## src/rtl/grant_decoder.sv

```systemverilog
// ----------------------------------------------------------------------------
// grant_decoder
//   Registered 3-to-8 decoder at the consumer end of the 8-line priority
//   encoder path. Line indices arrive over a valid/ready handshake, are
//   buffered in a DEPTH-entry FIFO and replayed one at a time as a one-hot
//   grant on y. A grant is held for at least MIN_HOLD cycles and then until
//   the downstream line acknowledges it.
//
//   Optional build macro: GRANT_DECODER_STATS_EN adds the grant_count output
//   (completed-grant counter, 8 bits, wraps). Without the macro the port and
//   the counter do not exist.
//
// Handshakes:
//   Input side : a transfer happens on a rising edge where in_valid and
//                in_ready are both high. in_valid may be raised at any time;
//                in_ready depends only on the level register, never on
//                in_valid.
//   Grant side : y/y_valid are registered. A grant completes on a rising edge
//                where y_valid is high, the grant has been up for MIN_HOLD
//                cycles (FSM in WAIT) and y_ack is high. y_ack at any other
//                time is ignored.
//
// Ports:
//   clk         in   single clock, rising edge
//   rst_n       in   synchronous active-low reset
//   enable      in   0 blocks launching new grants (FIFO still accepts)
//   in_valid    in   in_code valid
//   in_code     in   [2:0] line index 0..7
//   in_ready    out  FIFO level < DEPTH (combinational from level register)
//   y           out  [7:0] one-hot grant, 0 when no grant
//   y_valid     out  grant active
//   y_ack       in   grant release from the line
//   level       out  [clog2(DEPTH):0] FIFO occupancy
//   grant_count out  [7:0] completed grants (GRANT_DECODER_STATS_EN only)
//   fsm_state_o out  [1:0] FSM state for debug (0 IDLE, 1 HOLD, 2 WAIT)
// ----------------------------------------------------------------------------
module grant_decoder #(
   parameter int DEPTH    = 4,
   parameter int MIN_HOLD = 2
) (
   input  logic                     clk,
   input  logic                     rst_n,
   input  logic                     enable,
   input  logic                     in_valid,
   input  logic [2:0]               in_code,
   output logic                     in_ready,
   output logic [7:0]               y,
   output logic                     y_valid,
   input  logic                     y_ack,
   output logic [$clog2(DEPTH):0]   level,
`ifdef GRANT_DECODER_STATS_EN
   output logic [7:0]               grant_count,
`endif
   output logic [1:0]               fsm_state_o
);

   localparam int AW = $clog2(DEPTH);
   localparam int LW = AW + 1;
   // Wide enough to hold MIN_HOLD-1; at least one bit so the vector exists.
   localparam int HW = (MIN_HOLD > 1) ? $clog2(MIN_HOLD) : 1;

   typedef enum logic [1:0] {
      S_IDLE = 2'd0,
      S_HOLD = 2'd1,
      S_WAIT = 2'd2
   } state_t;

   // ------------------------------------------------------------------------
   // FIFO storage and pointers
   // ------------------------------------------------------------------------
   logic [2:0]    mem_q [DEPTH];
   logic [AW-1:0] wr_ptr_q, wr_ptr_d;
   logic [AW-1:0] rd_ptr_q, rd_ptr_d;
   logic [LW-1:0] level_q, level_d;

   // ------------------------------------------------------------------------
   // Grant FSM state and registered outputs
   // ------------------------------------------------------------------------
   state_t        state_q;
   logic [HW-1:0] hold_cnt_q;
   logic [7:0]    y_q;
   logic          y_valid_q;

   logic          push;
   logic          load;
   logic          grant_done;
   logic [2:0]    head;
   logic [7:0]    head_onehot;

   assign in_ready    = (level_q < LW'(DEPTH));
   assign push        = in_valid && in_ready;
   assign grant_done  = (state_q == S_WAIT) && y_ack;
   assign head        = mem_q[rd_ptr_q];
   assign head_onehot = 8'b0000_0001 << head;

   // A load is the only way an entry leaves the FIFO. From WAIT it chains
   // straight onto the acknowledged grant so there is no idle cycle.
   always_comb begin
      load = 1'b0;
      unique case (state_q)
         S_IDLE:  load = enable && (level_q != '0);
         S_WAIT:  load = y_ack && enable && (level_q != '0);
         default: load = 1'b0;
      endcase
   end

   always_comb begin
      wr_ptr_d = wr_ptr_q;
      rd_ptr_d = rd_ptr_q;
      level_d  = level_q;
      if (push) wr_ptr_d = wr_ptr_q + 1'b1;   // wraps mod DEPTH (power of two)
      if (load) rd_ptr_d = rd_ptr_q + 1'b1;
      unique case ({push, load})
         2'b10:   level_d = level_q + 1'b1;
         2'b01:   level_d = level_q - 1'b1;
         default: level_d = level_q;
      endcase
   end

   always_ff @(posedge clk) begin
      if (!rst_n) begin
         wr_ptr_q <= '0;
         rd_ptr_q <= '0;
         level_q  <= '0;
      end else begin
         wr_ptr_q <= wr_ptr_d;
         rd_ptr_q <= rd_ptr_d;
         level_q  <= level_d;
      end
   end

   // Storage needs no reset: an entry is only read after it has been written.
   always_ff @(posedge clk) begin
      if (rst_n && push) begin
         mem_q[wr_ptr_q] <= in_code;
      end
   end

   // ------------------------------------------------------------------------
   // Grant FSM. hold_cnt counts down the remaining HOLD cycles; the move to
   // WAIT is taken on the cycle it reads 1, so y_ack is first honoured on the
   // MIN_HOLD-th cycle of y_valid.
   // ------------------------------------------------------------------------
   always_ff @(posedge clk) begin
      if (!rst_n) begin
         state_q    <= S_IDLE;
         hold_cnt_q <= '0;
         y_q        <= '0;
         y_valid_q  <= 1'b0;
      end else begin
         unique case (state_q)
            S_IDLE: begin
               if (load) begin
                  y_q        <= head_onehot;
                  y_valid_q  <= 1'b1;
                  hold_cnt_q <= HW'(MIN_HOLD - 1);
                  state_q    <= (MIN_HOLD > 1) ? S_HOLD : S_WAIT;
               end
            end
            S_HOLD: begin
               hold_cnt_q <= hold_cnt_q - HW'(1);
               if (hold_cnt_q == HW'(1)) begin
                  state_q <= S_WAIT;
               end
            end
            S_WAIT: begin
               if (grant_done) begin
                  if (load) begin
                     y_q        <= head_onehot;
                     y_valid_q  <= 1'b1;
                     hold_cnt_q <= HW'(MIN_HOLD - 1);
                     state_q    <= (MIN_HOLD > 1) ? S_HOLD : S_WAIT;
                  end else begin
                     y_q       <= '0;
                     y_valid_q <= 1'b0;
                     state_q   <= S_IDLE;
                  end
               end
            end
            default: begin
               state_q    <= S_IDLE;
               hold_cnt_q <= '0;
               y_q        <= '0;
               y_valid_q  <= 1'b0;
            end
         endcase
      end
   end

`ifdef GRANT_DECODER_STATS_EN
   logic [7:0] grant_count_q;

   // Counts every acknowledged grant, including ones followed by a chained load.
   always_ff @(posedge clk) begin
      if (!rst_n) begin
         grant_count_q <= '0;
      end else if (grant_done) begin
         grant_count_q <= grant_count_q + 8'd1;
      end
   end

   assign grant_count = grant_count_q;
`endif

   assign y           = y_q;
   assign y_valid     = y_valid_q;
   assign level       = level_q;
   assign fsm_state_o = state_q;

endmodule
```

## config.mk

```make
export PLATFORM = asap7
export DESIGN_NAME = grant_decoder
export DESIGN_NICKNAME = d
export VERILOG_FILES = /design/src/rtl/grant_decoder.sv
export SDC_FILE = /design/constraint.sdc
export NUM_CORES = 1
export LEC_CHECK = 0
export BUFFER_PORTS_ARGS = -buffer_cell BUFx2_ASAP7_75t_R
export CAP_MARGIN = 15
export CELL_PAD_IN_SITES_DETAIL_PLACEMENT = 0
export CELL_PAD_IN_SITES_GLOBAL_PLACEMENT = 1
export CORE_ASPECT_RATIO = 1.4
export CORE_MARGIN = 0.75
export CORE_UTILIZATION = 43
export CORNER = WC
export DETAILED_ROUTE_END_ITERATION = 12
export GPL_ROUTABILITY_DRIVEN = 0
export HOLD_SLACK_MARGIN = 15.0
export PLACE_DENSITY_LB_ADDON = 0.1
export SLEW_MARGIN = 20
export SYNTH_ARGS = -nofsm -noshare
export SYNTH_HDL_FRONTEND = slang
export SYNTH_SLANG_ARGS = --single-unit
```

## constraint.sdc

```tcl
# times in ps, capacitances in fF
create_clock -name clk -period 650 [get_ports clk]
set_input_delay 130 -clock clk [delete_from_list [all_inputs] [get_ports clk]]
set_output_delay 130 -clock clk [all_outputs]
set_load 1 [all_outputs]
```

* Yosys cells after proc, flatten, opt, wreduce, memory -nomap -nowiden *
Memories as Yosys holds them, arrays and structs flattened. A register that Yosys moved wholly into a read port is not among the register bits.
Cells that the tools add are included.

storage, ports and cells
  register bits after elaboration = 19
  memories = 1
  input port bits = 8
  memory bits (writable) = 12
  logic and storage cells = 56
  output and inout port bits = 15

memories
  name   words  bits a word  read ports  clocked after memory_dff  write ports  line  source
  mem_q  4      3            1           1                         1            71    logic [2:0] mem_q [DEPTH];

cells by class
  order comparisons = 1
  shift operators = 1
  bitwise operators = 1
  equal/unequal tests = 7
  multiplexer cells = 22
  reduce and logical (&&, ||, !) cells = 11
  add/sub/neg operators = 5

operators by type and width
  operator               number
  $mux W8                3
  $pmux W8 S3            1
  $mux W2                5
  $mux W1                8
  $shl A1 B3 Y8 const A  1
  $logic_and A1 B1 Y1    6
  $ne A2 B2 Y1 const B   3
  $pmux W1 S3            2
  $pmux W2 S3            1
  $pmux W3 S2            1
  $reduce_and A3 Y1      2
  $add A2 B1 Y2 const B  2
  $eq A2 B1 Y1 const B   2
  $eq A2 B2 Y1 const B   2
  $add A3 B1 Y3 const B  1
  $lt A3 B3 Y1 const B   1
  $reduce_bool A3 Y1     1
  $sub A3 B1 Y3 const B  1
  $logic_not A2 Y1       1
  $pmux W1 S2            1
  $reduce_bool A2 Y1     1
  $not A1 Y1             1
  $sub A1 B1 Y1 const B  1

* Longest topological paths before layout *
Gate-level depths: netlist (run 1).

  word-level depth = 6
  mapped depth = 6
  depth with buffers taken out = 4

* Least setup slack after synthesis (run 1) *
No wires, ideal clock.

  path type = input -> register
  start point = input port rst_n
  end point = register y_q[0], in the netlist y[0]
  arrival = 331.3 ps
  stages on the path = 5
  setup slack = 291.4 ps
  buffers on the path = 1
  required time = 622.7 ps
  setup time = 27.3 ps
  cell sequence = INVx1 OR5x1 NOR3x1 AO32x1 BUFx3

RTL lines
  item                  line  source
  from (decl)           42    input logic rst_n,
  to (signal assigned)  154   y_q <= head_onehot;
  to (signal assigned)  169   y_q <= head_onehot;
  to (decl)             81    logic [7:0] y_q;

* Worst setup path after layout (run 1) *
  start point = register level_q[2], in the netlist level[2]
  end point = output port level[2]

RTL lines
  item                    line  source
  from (decl)             74    logic [LW-1:0] level_q, level_d;
  from (signal assigned)  128   level_q <= level_d;
  to (decl)               50    output logic [$clog2(DEPTH):0] level,

No word-level cell between the ends.

==> impl_summary.log, run 1 <==
[metrics] number of warnings printed during yosys synthesis: 1
[metrics] worst path arrival time: 294 ps
[metrics] R2R Setup Slk: 264 ps
[metrics] growth of design area from synthesis to finish: 12.7%
[metrics] total power after layout: 0.178 mW
[metrics] HP Class: in -> reg
[metrics] mean area per synthesized cell: 0.133 um2
[metrics] cell area after synthesis: 23.6 um2
[metrics] Rel. slew slack: 0.574
[metrics] CP peak stage delay: 141 ps
[metrics] register area share after synthesis: 0.408
[metrics] setup repair after global routing missed its margin: no
[metrics] Netlist cell types: 31
[metrics] top-area cell type share of the netlist area: 0.408
[metrics] overall track demand over capacity in global routing: 0.0688
[metrics] number of diodes: 0
[metrics] hold slack: 86.5 ps
[metrics] cts bufs inserted: 5
[metrics] Worst Path Max Fanout: 9
[metrics] time the worst path needs with I/O delays and setup: 424 ps
[metrics] Nets: 203
[metrics] data required time of the critical path: 520 ps
[metrics] area of the die: 79.6 um2
[metrics] busiest layer in global routing: M3
[metrics] Worst-Skew Late Latency: 77 ps
[metrics] M2 track utilization from global routing: 0.130
[metrics] clock-pin slew of the registers on the worst-case setup and hold paths: 50 ps
[metrics] count of port buffers added during placement: 22
[metrics] worst r2r dst: y[2]
[metrics] register bit total from synthesis: 33
[metrics] beginning of the worst register-to-register path: level[2]
[metrics] Pwr Density: 6710 nW/um2
[metrics] # Max-Cap Violations: 0
[metrics] Routed WL: 404 um
[metrics] top-level port count: 23
[metrics] critical path buffer and inverter count: 2
[metrics] hold depth: 2
[metrics] worst-case reg-to-reg path depth: 4
[metrics] end point of the most critical hold path: mem_q[2][0]
[metrics] leakage power: 296 nW
[metrics] number of placement rows: 32
[metrics] DR vias/cell: 6.05
[metrics] core outline area: 53.7 um2
[metrics] Hold Violations, Final: 0
[metrics] library cell with the largest summed area after synthesis: DFFHQNx1_ASAP7_75t_R
[metrics] Post-CTS Repair Setup Buffers: 0
[metrics] Clock Tree Root: BUFx2_ASAP7_75t_R
[metrics] sum of net half-perimeters after detailed placement: 310 um
[metrics] worst setup path category: reg -> out
[metrics] via count of the first global-routing pass: 1,596
[metrics] CTS sink cnt: 33
[metrics] die outline width: 7.76 um
[metrics] number of DRC markers in iteration 0: 20
[metrics] Initial Utilization: 0.439
[metrics] family with the most delay on the worst path: flip-flops
[metrics] largest cells by area after synthesis: DFFHQNx1_ASAP7_75t_R, NOR2x1_ASAP7_75t_R, AND2x2_ASAP7_75t_R
[metrics] slowest cell on the critical path: DFFHQNx1_ASAP7_75t_R
[metrics] Max rail drop VDD: 0.00109 V
[metrics] total vias in the final route: 1,574
[metrics] hold bufs inserted after CTS: 0
[metrics] Sum Neg Setup Slack: 0 ps
[metrics] Antenna Nets Post-Route: 0
[metrics] Fmax: 2360 MHz
[metrics] transition time at the pin with the least slew margin: 136 ps
[metrics] worst-case clock buffer depth: 2
[metrics] routed wire length per instance: 1.55 um
[metrics] Tcrit/Tclk final: 0.652
[metrics] height of the chip: 10.3 um
[metrics] clock tree from TritonCTS: built
[metrics] total grt overflow: 0
[metrics] share of post-route cells with drive strength above 1: 0.352
[metrics] depth of the CTS H-tree: 2
[metrics] first-pass detailed-route iteration total: 2
[metrics] Min-Delay Startpoint: in_code[0]
[metrics] number of slew-limit violations in the final report: 0
[metrics] cells resized by post-CTS repair: 0
[metrics] critical path, cell by cell: INVx1 > BUFx2
[metrics] wire length of the first global-routing pass: 687 um
[metrics] type of element capturing the critical path: primary output
[metrics] largest net degree at the start of global routing: 21
[metrics] M4 usage in global routing: 0.0235
[metrics] M3 usage in global routing: 0.150
[metrics] Worst setup SP type: flop
[metrics] result of the run: complete, no violations
[metrics] worst clock skew: 8.25 ps
[metrics] Synth Net Count: 185
[metrics] post-route DRC violation count: 0
[metrics] final-report setup violation count: 0
[metrics] Syn Inst Count: 177
-- flip-flops by register name (all words and copies together), names as in the netlist, named ones only --
name,count
hold_cnt_q,1
fsm_state_o,2
y_valid,1
wr_ptr_q,2
level,3
rd_ptr_q,2
mem_q,12
y,8
-- layer usage --
metal	wire length, um	part of all wire	vias up
M1	-	-	650
M4	23	0.057	20
M7	0	0	-
M2	142	0.35	840
M3	223	0.55	64
M6	0	0	0
M5	15	0.037	0
-- placed cells by master, fill, tap and decap left out, types with 5 or more instances in the layout --
| master | netlist | final |
|---|---|---|
| DFFHQNx1_ASAP7_75t_R | 33 | 33 |
| BUFx2_ASAP7_75t_R | 3 | 28 |
| INVx1_ASAP7_75t_R | 22 | 22 |
| NOR2x1_ASAP7_75t_R | 12 | 12 |
| AO21x1_ASAP7_75t_R | 11 | 11 |
| NAND2x1_ASAP7_75t_R | 11 | 11 |
| AND2x2_ASAP7_75t_R | 11 | 11 |
| OA21x2_ASAP7_75t_R | 9 | 9 |
| AO32x1_ASAP7_75t_R | 6 | 6 |
| AND3x1_ASAP7_75t_R | 6 | 6 |
| OR3x1_ASAP7_75t_R | 5 | 5 |
-- worst max path at each step --
stage              from        to  slack (ps)  cells after the start
2_1_floorplan     rst_n      y[0]         291                      5
3_3_place_gp      rst_n      y[0]         205                      5
3_5_place_dp      rst_n      y[5]         201                      5
4_1_cts        level[2]  level[2]         222                      2
5_1_grt        level[2]  level[2]         211                      2
6_report       level[2]  level[2]         226                      2
-- per-stage QoR --
step                instances   util  instance area (um2)  setup slack (ps)
floorplan                 177      -                 23.6               291
global route              260  0.495                 26.6               211
CTS                       260  0.495                 26.6               222
detailed placement        252  0.484                 26.0               201
global placement          252  0.484                 26.0               205
finish                    260  0.495                 26.6               226
-- layout make-up --
cell class | instances | area (um2)
clock buffer | 7 | 0.554
clock inverter | 1 | 0.0729
fill | 299 | 27.1
inverter | 24 | 1.08
multi-input combinational | 109 | 11.8
sequential | 33 | 9.62
tap | 64 | 1.87
timing repair buffer | 22 | 1.60
-- synth_stat cells --
library cell	n
AND2x2_ASAP7_75t_R	11
AND3x1_ASAP7_75t_R	6
AND3x2_ASAP7_75t_R	1
AND4x1_ASAP7_75t_R	1
AND5x1_ASAP7_75t_R	4
AO211x2_ASAP7_75t_R	2
AO21x1_ASAP7_75t_R	11
AO22x1_ASAP7_75t_R	2
AO32x1_ASAP7_75t_R	6
AO33x2_ASAP7_75t_R	4
AOI21x1_ASAP7_75t_R	2
AOI221x1_ASAP7_75t_R	3
BUFx2_ASAP7_75t_R	3
BUFx3_ASAP7_75t_R	5
BUFx6f_ASAP7_75t_R	3
DFFHQNx1_ASAP7_75t_R	33
INVx1_ASAP7_75t_R	22
INVx2_ASAP7_75t_R	2
NAND2x1_ASAP7_75t_R	11
NAND2x2_ASAP7_75t_R	1
NAND3x1_ASAP7_75t_R	1
NOR2x1_ASAP7_75t_R	12
NOR3x1_ASAP7_75t_R	1
OA211x2_ASAP7_75t_R	3
OA21x2_ASAP7_75t_R	9
OAI21x1_ASAP7_75t_R	4
OR2x2_ASAP7_75t_R	2
OR3x1_ASAP7_75t_R	5
OR4x1_ASAP7_75t_R	1
OR5x1_ASAP7_75t_R	2
XNOR2x2_ASAP7_75t_R	4
-- logic make-up (layout without fill, tap and decap cells) --
kind of cell	count (synthesis)	after routing	synth area share
AND/OR/NAND/NOR	59	59	0.237
AO/OA/AOI/OAI	46	46	0.236
buffers and inverters	35	54	0.0921
flip-flops	33	33	0.408
XOR/XNOR	4	4	0.0272
-- report_power, final --
| group | internal, mW | switching [mW] | leakage [nW] | total (mW) |
|---|---|---|---|---|
| sequential | 0.0695 | 0.0126 | 92.9 | 0.0822 |
| combinational | 0.0386 | 0.0318 | 195 | 0.0706 |
| clock | 0.00998 | 0.0157 | 8.60 | 0.0257 |
Power figures use the tool's default switching activity.
==> run 2: changes to the inputs <==
--- a/config.mk
+++ b/config.mk
@@ -5,13 +5,14 @@
 export SDC_FILE = /design/constraint.sdc
 export NUM_CORES = 1
 export LEC_CHECK = 0
+export ABC_AREA = 1
 export BUFFER_PORTS_ARGS = -buffer_cell BUFx2_ASAP7_75t_R
 export CAP_MARGIN = 15
 export CELL_PAD_IN_SITES_DETAIL_PLACEMENT = 0
 export CELL_PAD_IN_SITES_GLOBAL_PLACEMENT = 1
 export CORE_ASPECT_RATIO = 1.4
 export CORE_MARGIN = 0.75
-export CORE_UTILIZATION = 43
+export CORE_UTILIZATION = 41
 export CORNER = WC
 export DETAILED_ROUTE_END_ITERATION = 12
 export GPL_ROUTABILITY_DRIVEN = 0
==> constraint.sdc (replaced) <==
# times in ps, capacitances in fF
create_clock -name clk -period 380 [get_ports clk]
set_input_delay 76 -clock clk [delete_from_list [all_inputs] [get_ports clk]]
set_output_delay 76 -clock clk [all_outputs]
set_load 1 [all_outputs]
==> run 2 against run 1 <==
Via count increased by 5.7%. Utilization shrank 0.76 points. Combinational power up 49%. Highest routed layer unchanged.
==> impl_summary.log, run 2 <==
[metrics] number of DRC markers in iteration 0: 10
[metrics] top-area cell type share of the netlist area: 0.377
[metrics] Synth top cells by count: DFFHQNx1_ASAP7_75t_R, INVx1_ASAP7_75t_R, NOR2x1_ASAP7_75t_R
[metrics] Fmax: 2750 MHz
[metrics] clock tree from TritonCTS: built
[metrics] Synth Flop Type: DFFHQNx1_ASAP7_75t_R
[metrics] register area share after synthesis: 0.377
[metrics] sum of net half-perimeters after detailed placement: 345 um
[metrics] switching power summed over all nets: 0.0989 mW
[metrics] largest net degree at the start of global routing: 11
[metrics] via count of the first global-routing pass: 1,734
[metrics] number of flip-flops under the largest register name: 12
[metrics] most frequent cells in the layout: DFFHQNx1_ASAP7_75t_R, BUFx2_ASAP7_75t_R, INVx1_ASAP7_75t_R
[metrics] Clock Tree Root: BUFx2_ASAP7_75t_R
[metrics] clock-pin slew of the registers on the worst-case setup and hold paths: 49 ps
[metrics] Netlist cell types: 22
[metrics] cell area after synthesis: 25.5 um2
[metrics] transition time at the pin with the least slew margin: 199 ps
[metrics] Critical Path Most Common Cell: NOR2x2_ASAP7_75t_R
[metrics] Worst Path Max Fanout: 9
[metrics] depth of the CTS H-tree: 2
[metrics] growth of design area from synthesis to finish: 16.6%
[metrics] Rel. slew slack: 0.379
[metrics] time the worst path needs with I/O delays and setup: 364 ps
[metrics] slowest cell on the critical path: DFFHQNx1_ASAP7_75t_R
[metrics] number of placement rows: 34
[metrics] combinational share of power: 0.398
[metrics] final-report setup violation count: 0
[metrics] Routed WL: 418 um
[metrics] core outline area: 61.0 um2
[metrics] internal power: 0.164 mW
[metrics] Tcrit/Tclk final: 0.958
[metrics] share of power burned in registers: 0.444
[metrics] post-route DRC violation count: 0
[metrics] Worst-Skew Late Latency: 76 ps
[metrics] setup repair after global routing missed its margin: no
[metrics] total grt overflow: 0
[metrics] Sw Share: 0.376
[metrics] type of element capturing the critical path: flop
[metrics] die outline width: 8.17 um
[metrics] number of warnings printed during yosys synthesis: 1
[metrics] cells resized by post-CTS repair: 0
[metrics] non-filler cells in the finished layout: 301
[metrics] Reg with most FFs: mem_q
[metrics] HP Class: in -> reg
[metrics] cell total after placement: 294
[metrics] worst clock skew: 8.29 ps
[metrics] worst path arrival time: 417 ps
[metrics] result of the run: complete, no violations
[metrics] Post-CTS Repair Setup Buffers: 0
[metrics] Initial Utilization: 0.418
[metrics] Pwr Density: 8850 nW/um2
[metrics] Hold Violations, Final: 0
[metrics] overall track demand over capacity in global routing: 0.0638
[metrics] Sum Neg Setup Slack: 0 ps
[metrics] mean area per synthesized cell: 0.127 um2
[metrics] data required time of the critical path: 433 ps
[metrics] cts bufs inserted: 5
[metrics] register bit total from synthesis: 33
[metrics] Worst setup SP type: flop
[metrics] number of slew-limit violations in the final report: 0
[metrics] share of post-route cells with drive strength above 1: 0.275
[metrics] worst setup path category: reg -> reg
[metrics] Syn Inst Count: 201
[metrics] Synth Net Count: 209
[metrics] worst-case clock buffer depth: 2
[metrics] portion of total power attributed to the clock network: 0.158
[metrics] number of diodes: 0
[metrics] wire length of the first global-routing pass: 726 um
[metrics] Antenna Nets Post-Route: 0
[metrics] CP peak stage delay: 108 ps
[metrics] top-level port count: 23
[metrics] height of the chip: 10.8 um
[metrics] total vias in the final route: 1,663
[metrics] Max rail drop VDD: 0.00181 V
[metrics] hold bufs inserted after CTS: 0
[metrics] leakage power: 327 nW
[metrics] first-pass detailed-route iteration total: 2
[metrics] CTS sink cnt: 33
[metrics] # Max-Cap Violations: 0
[metrics] critical path, cell by cell: INVx4 > AND3x2 > AO21x1 > NOR2x2 > OA21x2 > NOR2x2
[metrics] Async SR Flop Fraction: 0
[metrics] count of port buffers added during placement: 22
[metrics] dominant cell by count in the synthesized netlist: DFFHQNx1_ASAP7_75t_R
[metrics] largest cells by area after synthesis: DFFHQNx1_ASAP7_75t_R, NOR2x1_ASAP7_75t_R, AOI21x1_ASAP7_75t_R
[metrics] routed wire length per instance: 1.39 um
[metrics] Nets: 241
[metrics] library cell with the largest summed area after synthesis: DFFHQNx1_ASAP7_75t_R
[metrics] DR vias/cell: 5.52
[metrics] area of the die: 88.5 um2
run 2: worst max-delay path, delay by kind of cell (launching register included):
kind / cells / cell delay (ps)
buffers and inverters: 1 / 27
AOI/OAI and AO/OA: 2 / 92
and+or+nand+nor: 3 / 112
DFF: 1 / 108
run 2: kinds of logic (layout without fill, tap and decap cells):
kind of cell           count (synthesis)  in the layout  share of synthesized area
AND/OR/NAND/NOR                       74             74                      0.298
flip-flops                            33             33                      0.377
AO/OA/AOI/OAI                         58             58                      0.251
buffers and inverters                 36             68                     0.0737
run 2: per-layer routing:
layer | up-vias | wire, um | global-route usage
M7 | - | 0 | 0
M6 | 0 | 0 | 0
M5 | 0 | 16 | 0.0265
M4 | 18 | 19 | 0.0196
M3 | 56 | 233 | 0.146
M2 | 878 | 148 | 0.116
M1 | 711 | - | -
run 2: path summary, 6_finish.rpt:
kind	end	cells after the start	from	slack (ps)
setup / recovery	y_valid	6	fsm_state_o[1]	16
hold reg to reg	y[6]	3	y[6]	93
setup reg to reg	y_valid	6	fsm_state_o[1]	16
hold / removal	mem_q[0][1]	2	in_code[1]	38
run 2: stage by stage:
stage / util / cell area [um2] / hold WS, ps / setup slack (ps) / power (mW)
after global routing: 0.488 / 29.7 / 30.2 / 2.73 / 0.274
final: 0.488 / 29.7 / 38.3 / 16.1 / 0.263
after floorplan: - / 25.5 / 93.1 / 15.1 / 0.211
after global placement: 0.479 / 29.2 / 93.3 / 25.2 / 0.225
after detailed placement: 0.479 / 29.2 / 93.5 / 19.8 / 0.226
after CTS: 0.488 / 29.7 / 34.8 / 16.6 / 0.265
run 2: area by class of cell:
| type | count | area (um2) |
|---|---|---|
| timing repair buffer | 28 | 2.06 |
| multi-input combinational | 132 | 14.0 |
| clock buffer | 7 | 0.554 |
| inverter | 33 | 1.52 |
| fill | 359 | 31.2 |
| sequential | 33 | 9.62 |
| tap | 68 | 1.98 |
run 2: power by group through the flow:
stage / Clock [mW] / Combinational [mW] / Sequential [mW]
after CTS: 0.0428 / 0.106 / 0.117
after detailed placement: 0 / 0.105 / 0.120
after global placement: 0 / 0.104 / 0.120
final: 0.0417 / 0.105 / 0.117
after floorplan: 0 / 0.0927 / 0.119
after global routing: 0.0454 / 0.111 / 0.118
==> run 3: changes to the inputs <==
--- a/config.mk
+++ b/config.mk
@@ -5,10 +5,10 @@
 export SDC_FILE = /design/constraint.sdc
 export NUM_CORES = 1
 export LEC_CHECK = 0
-export ABC_AREA = 1
+export ABC_AREA = 0
 export BUFFER_PORTS_ARGS = -buffer_cell BUFx2_ASAP7_75t_R
 export CAP_MARGIN = 15
-export CELL_PAD_IN_SITES_DETAIL_PLACEMENT = 0
+export CELL_PAD_IN_SITES_DETAIL_PLACEMENT = 1
 export CELL_PAD_IN_SITES_GLOBAL_PLACEMENT = 1
 export CORE_ASPECT_RATIO = 1.4
 export CORE_MARGIN = 0.75
==> run 3 against run 2 <==
Via count shrank 2.0%. Critical path depth decreased by 2. Cell count is 11% lower. Clock skew is 0.079 ps higher. Maximum frequency rose by 0.56%. Non-clock buffer count fell by 1. Critical endpoint is now y[6]. Largest cell class unchanged.
==> impl_summary.log, run 3 (synthesis results as in run 1) <==
[metrics] worst clock skew: 8.37 ps
[metrics] area post-placement: 26.4 um2
[metrics] Nets: 208
[metrics] Antenna Nets Post-Route: 0
[metrics] filler instances: 400
[metrics] Reg with most FFs: mem_q
[metrics] via count of the first global-routing pass: 1,637
[metrics] final-report setup violation count: 0
[metrics] beginning of the critical path: level[2]
[metrics] worst-case reg-to-reg path depth: 4
[metrics] die outline width: 7.91 um
[metrics] Fmax: 2760 MHz
[metrics] M4 wire len: 19 um
[metrics] Post-CTS Repair Setup Buffers: 0
[metrics] DR vias/cell: 6.10
[metrics] setup repair after global routing missed its margin: no
[metrics] height of the chip: 10.5 um
[metrics] Worst Path Max Fanout: 6
[metrics] cts bufs inserted: 5
[metrics] wire length of the first global-routing pass: 711 um
[metrics] Routed WL: 430 um
[metrics] transition time at the pin with the least slew margin: 98.5 ps
[metrics] Initial Utilization: 0.415
[metrics] worst path arrival time: 417 ps
[metrics] Layout Cell Area excl Fill: 27.1 um2
[metrics] most frequent cells in the layout: DFFHQNx1_ASAP7_75t_R, BUFx2_ASAP7_75t_R, INVx1_ASAP7_75t_R
[metrics] core outline area: 56.8 um2
[metrics] number of DRC markers in iteration 0: 43
[metrics] clock tree from TritonCTS: built
[metrics] post-route DRC violation count: 0
[metrics] first-pass detailed-route iteration total: 3
[metrics] hold bufs inserted after CTS: 0
[metrics] number of slew-limit violations in the final report: 0
[metrics] # Max-Cap Violations: 0
[metrics] CP peak stage delay: 124 ps
[metrics] Worst setup SP type: flop
[metrics] area of the multi-input gates: 11.8 um2
[metrics] Max rail drop VDD: 0.00210 V
[metrics] count of port buffers added during placement: 22
[metrics] number of flip-flops under the largest register name: 12
[metrics] top-level port count: 23
[metrics] Hold Violations, Final: 0
[metrics] data required time of the critical path: 436 ps
[metrics] type of element capturing the critical path: flop
[metrics] beginning of the worst register-to-register path: level[2]
[metrics] hold depth: 2
[metrics] number of diodes: 0
[metrics] largest net degree at the start of global routing: 12
[metrics] Routed M3 length: 230 um
[metrics] worst setup path category: reg -> reg
[metrics] hold slack: 27.9 ps
[metrics] critical path, cell by cell: NAND3x1 > AO21x1 > AND5x1 > AO33x2
[metrics] result of the run: complete, no violations
[metrics] HP Class: in -> reg
[metrics] most common cell after layout, fill and taps aside: DFFHQNx1_ASAP7_75t_R
[metrics] sum of net half-perimeters after detailed placement: 350 um
[metrics] R2R Setup Slk: 18 ps
[metrics] depth of the CTS H-tree: 2
[metrics] timing endpoint of the critical path: y[6]
[metrics] leakage power: 305 nW
[metrics] worst r2r dst: y[6]
[metrics] Min-Delay Startpoint: in_code[1]
[metrics] time the worst path needs with I/O delays and setup: 362 ps
[metrics] Worst-Skew Late Latency: 78 ps
[metrics] Clock Tree Root: BUFx2_ASAP7_75t_R
[metrics] DRT M2 WL: 162 um
[metrics] growth of design area from synthesis to finish: 14.9%
[metrics] Pwr Density: 11,500 nW/um2
[metrics] Tcrit/Tclk final: 0.952
[metrics] FF+latch area: 9.62 um2
[metrics] worst-case clock buffer depth: 2
[metrics] cells resized by post-CTS repair: 0
[metrics] CTS sink cnt: 33
[metrics] total vias in the final route: 1,630
[metrics] share of post-route cells with drive strength above 1: 0.368
[metrics] Rel. slew slack: 0.692
[metrics] Sum Neg Setup Slack: 0 ps
[metrics] total grt overflow: 0
[metrics] number of placement rows: 33
[metrics] area of the die: 82.8 um2
[metrics] slowest cell on the critical path: DFFHQNx1_ASAP7_75t_R
[metrics] overall track demand over capacity in global routing: 0.0687
[metrics] routed wire length per instance: 1.61 um
[metrics] clock-pin slew of the registers on the worst-case setup and hold paths: 54 ps
[run 3: per-stage QoR]
stage	setup slack [ps]	util	power, mW	instances
2_1_floorplan	29.6	-	0.249	177
3_5_place_dp	27.2	0.465	0.267	259
6_report	18.2	0.477	0.313	267
4_1_cts	17.8	0.477	0.314	267
5_1_grt	7.22	0.477	0.325	267
3_3_place_gp	30.5	0.465	0.264	259
[run 3: worst min path at each step]
stage / end / slack, ps
5_1_grt: mem_q[1][1] / 22
4_1_cts: mem_q[2][2] / 27
2_1_floorplan: mem_q[1][1] / 89
3_5_place_dp: y[4] / 95
3_3_place_gp: y[4] / 94
6_report: mem_q[1][1] / 28
[run 3: area by class of cell]
type	count	share of cell area
clock inverters	2	0.00538
inverters	24	0.0398
flip-flops and latches	33	0.355
multi-input cells	109	0.435
repair buffers	27	0.0727
clock buffers	6	0.0210
well taps	66	0.0710
[run 3: metal layers]
metal | vias up | global-route usage | share of wire
M7 | - | 0 | 0
M6 | 0 | 0 | 0
M5 | 0 | 0.0280 | 0.042
M4 | 19 | 0.0200 | 0.044
M3 | 62 | 0.150 | 0.53
M2 | 889 | 0.135 | 0.38
M1 | 660 | - | -
[run 3: worst max-delay path, delay by kind of cell, from the launching register on]
family / cells / cell delay (ps)
AND/OR/NAND/NOR: 2 / 126
flip-flops: 1 / 123
AO/OA/AOI/OAI: 2 / 91
[run 3: power breakdown]
group	internal (mW)	switching (mW)
clock	0.0210	0.0288
sequential	0.119	0.0197
combinational	0.0672	0.0570
